[config.mk]
export PLATFORM = ihp-sg13g2
export DESIGN_NAME = decode_stage
export DESIGN_NICKNAME = d
export VERILOG_FILES = /design/src/rtl/decode_pkg.sv /design/src/rtl/if_id_reg.sv /design/src/rtl/decode_stage.sv
export SDC_FILE = /design/constraint.sdc
export NUM_CORES = 1
export LEC_CHECK = 0
export BUFFER_PORTS_ARGS = -buffer_cell sg13g2_buf_2
export CAP_MARGIN = 20
export CORE_AREA = 18 18 81 84
export CTS_CLUSTER_SIZE = 5
export DETAILED_ROUTE_END_ITERATION = 7
export DIE_AREA = 0 0 99 102
export PLACE_DENSITY_LB_ADDON = 0.08
export SLEW_MARGIN = 40
export SYNTH_ARGS = -nofsm -noshare
export SYNTH_HDL_FRONTEND = slang
export SYNTH_SLANG_ARGS = --single-unit
[constraint.sdc]
create_clock -name clk -period 1.3 [get_ports clk]
set_input_delay 0.065 -clock clk [delete_from_list [all_inputs] [get_ports clk]]
set_output_delay 0.065 -clock clk [all_outputs]
set_load 0.02 [all_outputs]
[src/rtl/decode_pkg.sv]
// rtl/decode_pkg.sv - opcode, PC-control and state encodings for the decode stage
package decode_pkg;

   localparam int IW = 10;

   localparam logic [3:0] OP_NOP  = 4'b0000;
   localparam logic [3:0] OP_BEQZ = 4'b1100;
   localparam logic [3:0] OP_JR   = 4'b1101;
   localparam logic [3:0] OP_J    = 4'b1110;
   localparam logic [3:0] OP_HALT = 4'b1111;

   localparam logic [1:0] PC_INC    = 2'b00;
   localparam logic [1:0] PC_JUMP   = 2'b01;
   localparam logic [1:0] PC_REG    = 2'b10;
   localparam logic [1:0] PC_BRANCH = 2'b11;

   typedef enum logic [1:0] {
      S_RUN    = 2'd0,
      S_SQUASH = 2'd1,
      S_HALT   = 2'd2
   } state_t;

   function automatic logic [3:0] opcode_of(input logic [IW-1:0] word);
      return word[IW-1:IW-4];
   endfunction

endpackage

[src/rtl/if_id_reg.sv]
// rtl/if_id_reg.sv - IF/ID instruction register and valid flag
module if_id_reg #(
   parameter int            IW       = 10,
   parameter logic [IW-1:0] NOP_WORD = '0
) (
   input  logic          clk,
   input  logic          reset,
   input  logic          load,
   input  logic          squash,
   input  logic [IW-1:0] instr_d,
   output logic [IW-1:0] ir,
   output logic          v
);

   // Capture the fetched word when enabled; a squashed load marks it invalid
   always_ff @(posedge clk or posedge reset) begin
      if (reset) begin
         ir <= NOP_WORD;
         v  <= 1'b0;
      end else if (load) begin
         ir <= instr_d;
         v  <= ~squash;
      end
   end

endmodule

[src/rtl/decode_stage.sv]
// rtl/decode_stage.sv - IF/ID stage: control-flow decode and fetch PC control
module decode_stage
   import decode_pkg::*;
#(
   parameter int            IW       = 10,
   parameter logic [IW-1:0] NOP_WORD = 10'b0000000000
) (
   input  logic          clk,
   input  logic          reset,
   input  logic [IW-1:0] instruction,
   input  logic          stall,
   output logic [1:0]    reg_raddr,
   input  logic [IW-1:0] reg_rdata,
   output logic [1:0]    pc_control,
   output logic [IW-1:0] branch_control,
   output logic [4:0]    jump_address,
   output logic [2:0]    branch_address,
   output logic [IW-1:0] reg_address,
   output logic [IW-1:0] id_instr,
   output logic          id_valid,
   output logic          halted
);

   state_t        state, state_next;
   logic [IW-1:0] ir;
   logic          v;
   logic [3:0]    op;
   logic          redirect;
   logic          halt_op;
   logic          load;
   logic          squash;

   assign op        = opcode_of(ir);
   assign reg_raddr = ir[5:4];
   assign id_instr  = ir;

   // The wrong-path word behind a redirect, the bubble leaving SQUASH and the
   // word behind a HALT all enter the register marked invalid
   assign halt_op = v && (op == OP_HALT) && (state != S_HALT);
   assign load    = (state != S_HALT) && !stall;
   assign squash  = (state != S_RUN) || redirect || halt_op;

   if_id_reg #(
      .IW       (IW),
      .NOP_WORD (NOP_WORD)
   ) u_if_id_reg (
      .clk     (clk),
      .reset   (reset),
      .load    (load),
      .squash  (squash),
      .instr_d (instruction),
      .ir      (ir),
      .v       (v)
   );

   // State register: RUN / SQUASH / HALT
   always_ff @(posedge clk or posedge reset) begin
      if (reset) state <= S_RUN;
      else       state <= state_next;
   end

   // Output decode with priority HALT > stall > redirect > default, plus next state
   always_comb begin
      pc_control     = PC_INC;
      branch_control = {IW{1'b1}};
      jump_address   = ir[4:0];
      branch_address = ir[2:0];
      reg_address    = reg_rdata;
      id_valid       = v;
      halted         = 1'b0;
      redirect       = 1'b0;
      state_next     = state;

      if (state == S_HALT) begin
         pc_control   = PC_JUMP;
         jump_address = 5'd0;
         id_valid     = 1'b0;
         halted       = 1'b1;
      end else if (stall) begin
         pc_control   = PC_JUMP;
         jump_address = 5'd0;
      end else begin
         if (v) begin
            case (op)
               OP_J: begin
                  pc_control = PC_JUMP;
                  redirect   = 1'b1;
               end
               OP_JR: begin
                  pc_control = PC_REG;
                  redirect   = 1'b1;
               end
               OP_BEQZ: begin
                  pc_control     = PC_BRANCH;
                  branch_control = reg_rdata;
                  redirect       = (reg_rdata == '0);
               end
               default: pc_control = PC_INC;
            endcase
         end

         if (halt_op)       state_next = S_HALT;
         else if (redirect) state_next = S_SQUASH;
         else               state_next = S_RUN;
      end
   end

endmodule

### Yosys cells after proc, flatten, opt, wreduce, memory -nomap -nowiden

Index checks and enable logic that the tools add are counted.

| storage, ports and cells | value |
|---|---|
| flip-flop bits (word level) | 13 |
| input bits | 23 |
| output and inout port bits | 44 |
| logic and storage cells | 42 |

| operators by class | value |
|---|---|
| eq/ne operators | 6 |
| muxes and demuxes | 20 |
| bitwise gates (word level) | 3 |
| reductions and logical operators | 10 |

Operators with widths:

| cell | count |
|---|---|
| $mux W10 | 4 |
| $eq A4 B4 Y1 const B | 4 |
| $logic_not A10 Y1 | 1 |
| $mux W5 | 2 |
| $mux W1 | 8 |
| $mux W2 | 4 |
| $pmux W2 S3 | 1 |
| $logic_and A1 B1 Y1 | 3 |
| $not A1 Y1 | 3 |
| $eq A2 B2 Y1 const B | 1 |
| $logic_or A1 B1 Y1 | 2 |
| $ne A2 B2 Y1 const B | 1 |
| $pmux W1 S2 | 1 |
| $reduce_and A2 Y1 | 1 |
| $reduce_bool A2 Y1 | 1 |
| $reduce_or A2 Y1 | 1 |
| $logic_not A1 Y1 | 1 |

### Depth between registers and ports, before layout

| depth | value |
|---|---|
| depth after elaboration | 11 |
| mapped depth | 5 |

### Cells and area by module

From an unflattened synthesis, not the netlist that was laid out.

| unflattened totals | value |
|---|---|
| cell total of the unflattened synthesis | 84 |
| area total of the unflattened synthesis | 1451.5 µm² |

By module, submodules not included:

| module | times used | cells an instance | area each (µm²) | seq. area each (µm²) |
|---|---|---|---|---|
| if_id_reg | 1 | 25 | 796.5 | 538.9 |
| decode_stage | 1 | 59 | 655.0 | 98.0 |

### Least setup slack after synthesis

Ideal clock, no wire load.

| path | value |
|---|---|
| path kind | register -> output |
| start | register u_if_id_reg.ir[9] |
| end | output branch_control[0] |
| data arrival time | 0.892 ns |
| required time | 1.235 ns |
| path slack | 0.343 ns |
| cell stages (with the launch flop) | 4 |
| cell sequence | dfrbpq_1 > nand3_1 > nor3_2 > nand2b_1 |

| between the ends | value |
|---|---|
| cells in the longest elaborated chain, start to end | 5 |

Ends and longest elaborated chain:

| element | RTL line | source |
|---|---|---|
| from (decl) | if_id_reg.sv:11 | `output logic [IW-1:0] ir,` |
| from (signal assigned) | if_id_reg.sv:21 | `ir <= instr_d;` |
| $eq A4 B4 Y1 | decode_stage.sv:84 | `case (op)` |
| $mux W10 | decode_stage.sv:84 |  |
| $mux W10 | decode_stage.sv:83 | `if (v) begin` |
| $mux W10 | decode_stage.sv:79 | `end else if (stall) begin` |
| $mux W10 | decode_stage.sv:74 | `if (state == S_HALT) begin` |
| to (decl) | decode_stage.sv:15 | `output logic [IW-1:0] branch_control,` |

Every way passes these cells.

### Worst setup path after layout

| path | value |
|---|---|
| start | register state[1] |
| end | output branch_control[9] |

| between the ends | value |
|---|---|
| cells in the longest elaborated chain, start to end | 2 |

Ends and longest elaborated chain:

| element | RTL line | source |
|---|---|---|
| from (decl) | decode_stage.sv:24 | `state_t state, state_next;` |
| from (signal assigned) | decode_stage.sv:59 | `else state <= state_next;` |
| $eq A2 B2 Y1 | decode_stage.sv:74 |  |
| $mux W10 | decode_stage.sv:74 |  |

Every way passes these cells.

==> key figures <==
Timing
  – Slew @ Worst Pin: 0.221 ns
  – Max-fanout violation count: 0
  – Max Transition Viols Final: 0
  – Setup tns final: 0 ns
  – Final hold violation count: 0
  – Max-slew headroom: 91.2%
  – Hold Slack: 0.0764 ns
  – RSZ-0062 raised after global routing: no
  – Setup-failing EPs final: 0
  – Tmin final: 1.18 ns
  – Tcrit/Tclk final: 90.7%
  – Fmax: 0.848 GHz
  – Layout Skew: 0.00410 ns

Logic synthesis
  – Flops & latches, synth: 13
  – Mapped Nets: 104
  – Avg Inst Size Synth: 16.8 um2
  – Synth top area share: 46.7%
  – Mapped Cells: 81
  – Yosys cell types: 20
  – Area leader, netlist: dfrbpq_1
  – Warnings, synthesis: 1
  – Ys flop type: dfrbpq_1
  – Register area share after synthesis: 46.7%
  – Post-Syn Area: 0.00136 mm2
  – Synth area leaders: dfrbpq_1 (47%), mux2_1 (13%), buf_1 (8.0%), nand2b_1 (8.0%), and2_1 (4.0%)

Detailed routing
  – TritonRoute pass-1 iters: 4
  – Routed WL: 3530 um
  – DRC: 0
  – Via Count: 690
  – Vias per cell: 4.93
  – Drt wl/cell: 25.2 um
  – Routed Antenna Nets: 0
  – Initial DRC Count: 53

Worst hold path
  – Cell depth of the worst hold path: 2
  – Worst Hold Launch: instruction[2]
  – Worst Hold Class: in2reg
  – Hold EP: u_if_id_reg.ir[2]

Floorplanning
  – DIE AREA: 0.0101 mm2
  – Die height: 102 um
  – Well tap count: 0
  – CORE AREA: 0.00401 mm2
  – Row Count: 17
  – Top Ports: 67
  – Initial Util: 34.0%
  – Die span in x: 99 um

Power and ir drop
  – Leak: 0.139 uW
  – Pwr Total: 977 uW
  – Maximum VDD drop: 0.00295 V
  – Cell Pwr Density: 514 mW/mm2

Placed design
  – Dpl hpwl: 3090 um
  – GPL Wtd Cong: 0.518
  – # port buffers: 66

Worst setup path
  – Crit path capture type: primary output
  – CP max stage delay: 0.23 ns
  – Slowest-stage cell, CP: dfrbpq_1
  – Top delay family on crit path: simple AND/OR/NAND/NOR gates
  – Worst EP required: 1.24 ns
  – R2r endpoint: u_if_id_reg.ir[9]
  – Crit path launch type: flop
  – Worst-path cell chain: nand2b_1 -> nand2b_1 -> nor3_2 -> buf_2 -> nand2b_1 -> buf_2
  – Type of the worst setup path: reg2out
  – Most common cell on crit path: nand2b_1
  – WP buf/inv: 2
  – Critical path fanouts, max: 8
  – RR Startpoint: state[1]
  – CP arrival: 1.11 ns
  – R2R cell count: 5
  – FF-to-FF setup slack: 0.35 ns

Clocking
  – CTS tree: done
  – Clk slew on worst S/H paths: 0.08 ns
  – CTS H-Tree Depth: 1
  – Clock buffer depth: 2
  – Clock root buffer: buf_2
  – Insertion delay to the later sink of the worst-skew pair: 0.17 ns
  – Num CTS Buffers: 3
  – Setup Buffers After CTS: 0
  – Clock Sinks: 13

Global routing
  – Grt ovf: 0
  – GR Util All Layers: 4.66%
  – Vias in the first global route: 691
  – First-pass GRT wire length: 4990 um
  – Largest net degree at the start of global routing: 9
  – Routing usage on Metal3: 6.24%
  – Antenna violations before repair: 0
  – Grt peak-use layer: Metal2
  – Metal2 global-route usage: 13.1%
  – GR Layer Usage Metal4: 0%

Finish
  – NumNets Final: 164
  – Area of the multi-input gates: 572 um2
  – # fillers: 264
  – Area growth, synth to finish: 39.5%
  – Antenna cells: 0
  – Layout cell share with drive strength beyond 1: 52.9%
  – Leading cell types in the layout, fill and taps excluded: buf_2 (71), dfrbpq_1 (13), nand2b_1 (12)
  – Final core occ: 47.4%
  – Most common cell after layout, fill and taps aside: buf_2
  – Register area: 637 um2

Job
  – Max cap viols: 0

Status
  – Outcome: finished, final reports clean
-- repair_timing --
item / 4_1_cts / 5_1_grt
setup endpoints to repair: 0 / 8
gates resized for setup: 0 / 1
hold buffers: 0 / 0
-- cell usage after synthesis (2+ instances only) --
cell	count
buf_1	15
dfrbpq_1	13
nand2b_1	12
mux2_1	10
and2_1	6
inv_1	4
nor3_1	3
o21ai_1	3
a21o_1	2
a221oi_1	2
or2_1	2
-- per-layer routing --
layer	vias up	routed length, um
Metal4	0	17
Metal2	303	2270
Metal3	2	1240
Metal5	-	0
Metal1	385	-
-- stage by stage --
step / std cells / setup slack, ns / instance area (um2)
2_1_floorplan: 81 / 0.343 / 1360
6_report: 140 / 0.121 / 1900
3_5_place_dp: 136 / 0.275 / 1870
3_3_place_gp: 136 / 0.315 / 1870
4_1_cts: 140 / 0.0501 / 1900
5_1_grt: 140 / 0.0142 / 1900
-- worst max path at each step --
| stage | slack, ns | cells past startpoint | endpoint | startpoint |
|---|---|---|---|---|
| after detailed placement | 0.28 | 6 | branch_control[9] | state[1] |
| after CTS | 0.05 | 6 | branch_control[9] | state[1] |
| final | 0.12 | 6 | branch_control[9] | state[1] |
| after global placement | 0.32 | 6 | branch_control[7] | state[0] |
| after global routing | 0.01 | 6 | branch_control[3] | state[1] |
| after floorplan | 0.34 | 3 | branch_control[0] | u_if_id_reg.ir[9] |
-- sequential cells by signal, indices dropped and copies added (netlist names) --
| name | flops |
|---|---|
| state | 2 |
| u_if_id_reg.ir | 10 |
| u_if_id_reg.v | 1 |
-- power by group --
| group | switching [uW] | internal [uW] | total [uW] |
|---|---|---|---|
| clock network | 80.0 | 48.8 | 129 |
| logic | 127 | 115 | 242 |
| registers | 23.4 | 583 | 606 |
-- cells by family after synthesis --
| family | share of synthesized area, % |
|---|---|
| flops | 46.7 |
| compound gates | 5.99 |
| mux | 13.3 |
| simple gates | 22.6 |
| buf+inv | 11.3 |
-- final cells by class --
| class | instances | share of cell area (%) |
|---|---|---|
| sequential | 13 | 33.5 |
| clock buffer | 3 | 1.43 |
| multi-input combinational | 48 | 30.1 |
| inverter | 4 | 1.15 |
| timing repair buffer | 71 | 33.6 |
| clock inverter | 1 | 0.286 |
-- worst register-to-register path: stages, from the launching register on --
cell      delay, ns
dfrbpq_1       0.23
nand2b_1       0.08
inv_1          0.07
nor2_2         0.12
buf_1          0.17
mux2_1         0.18
Note: power is estimated with default switching activity, not from simulation.
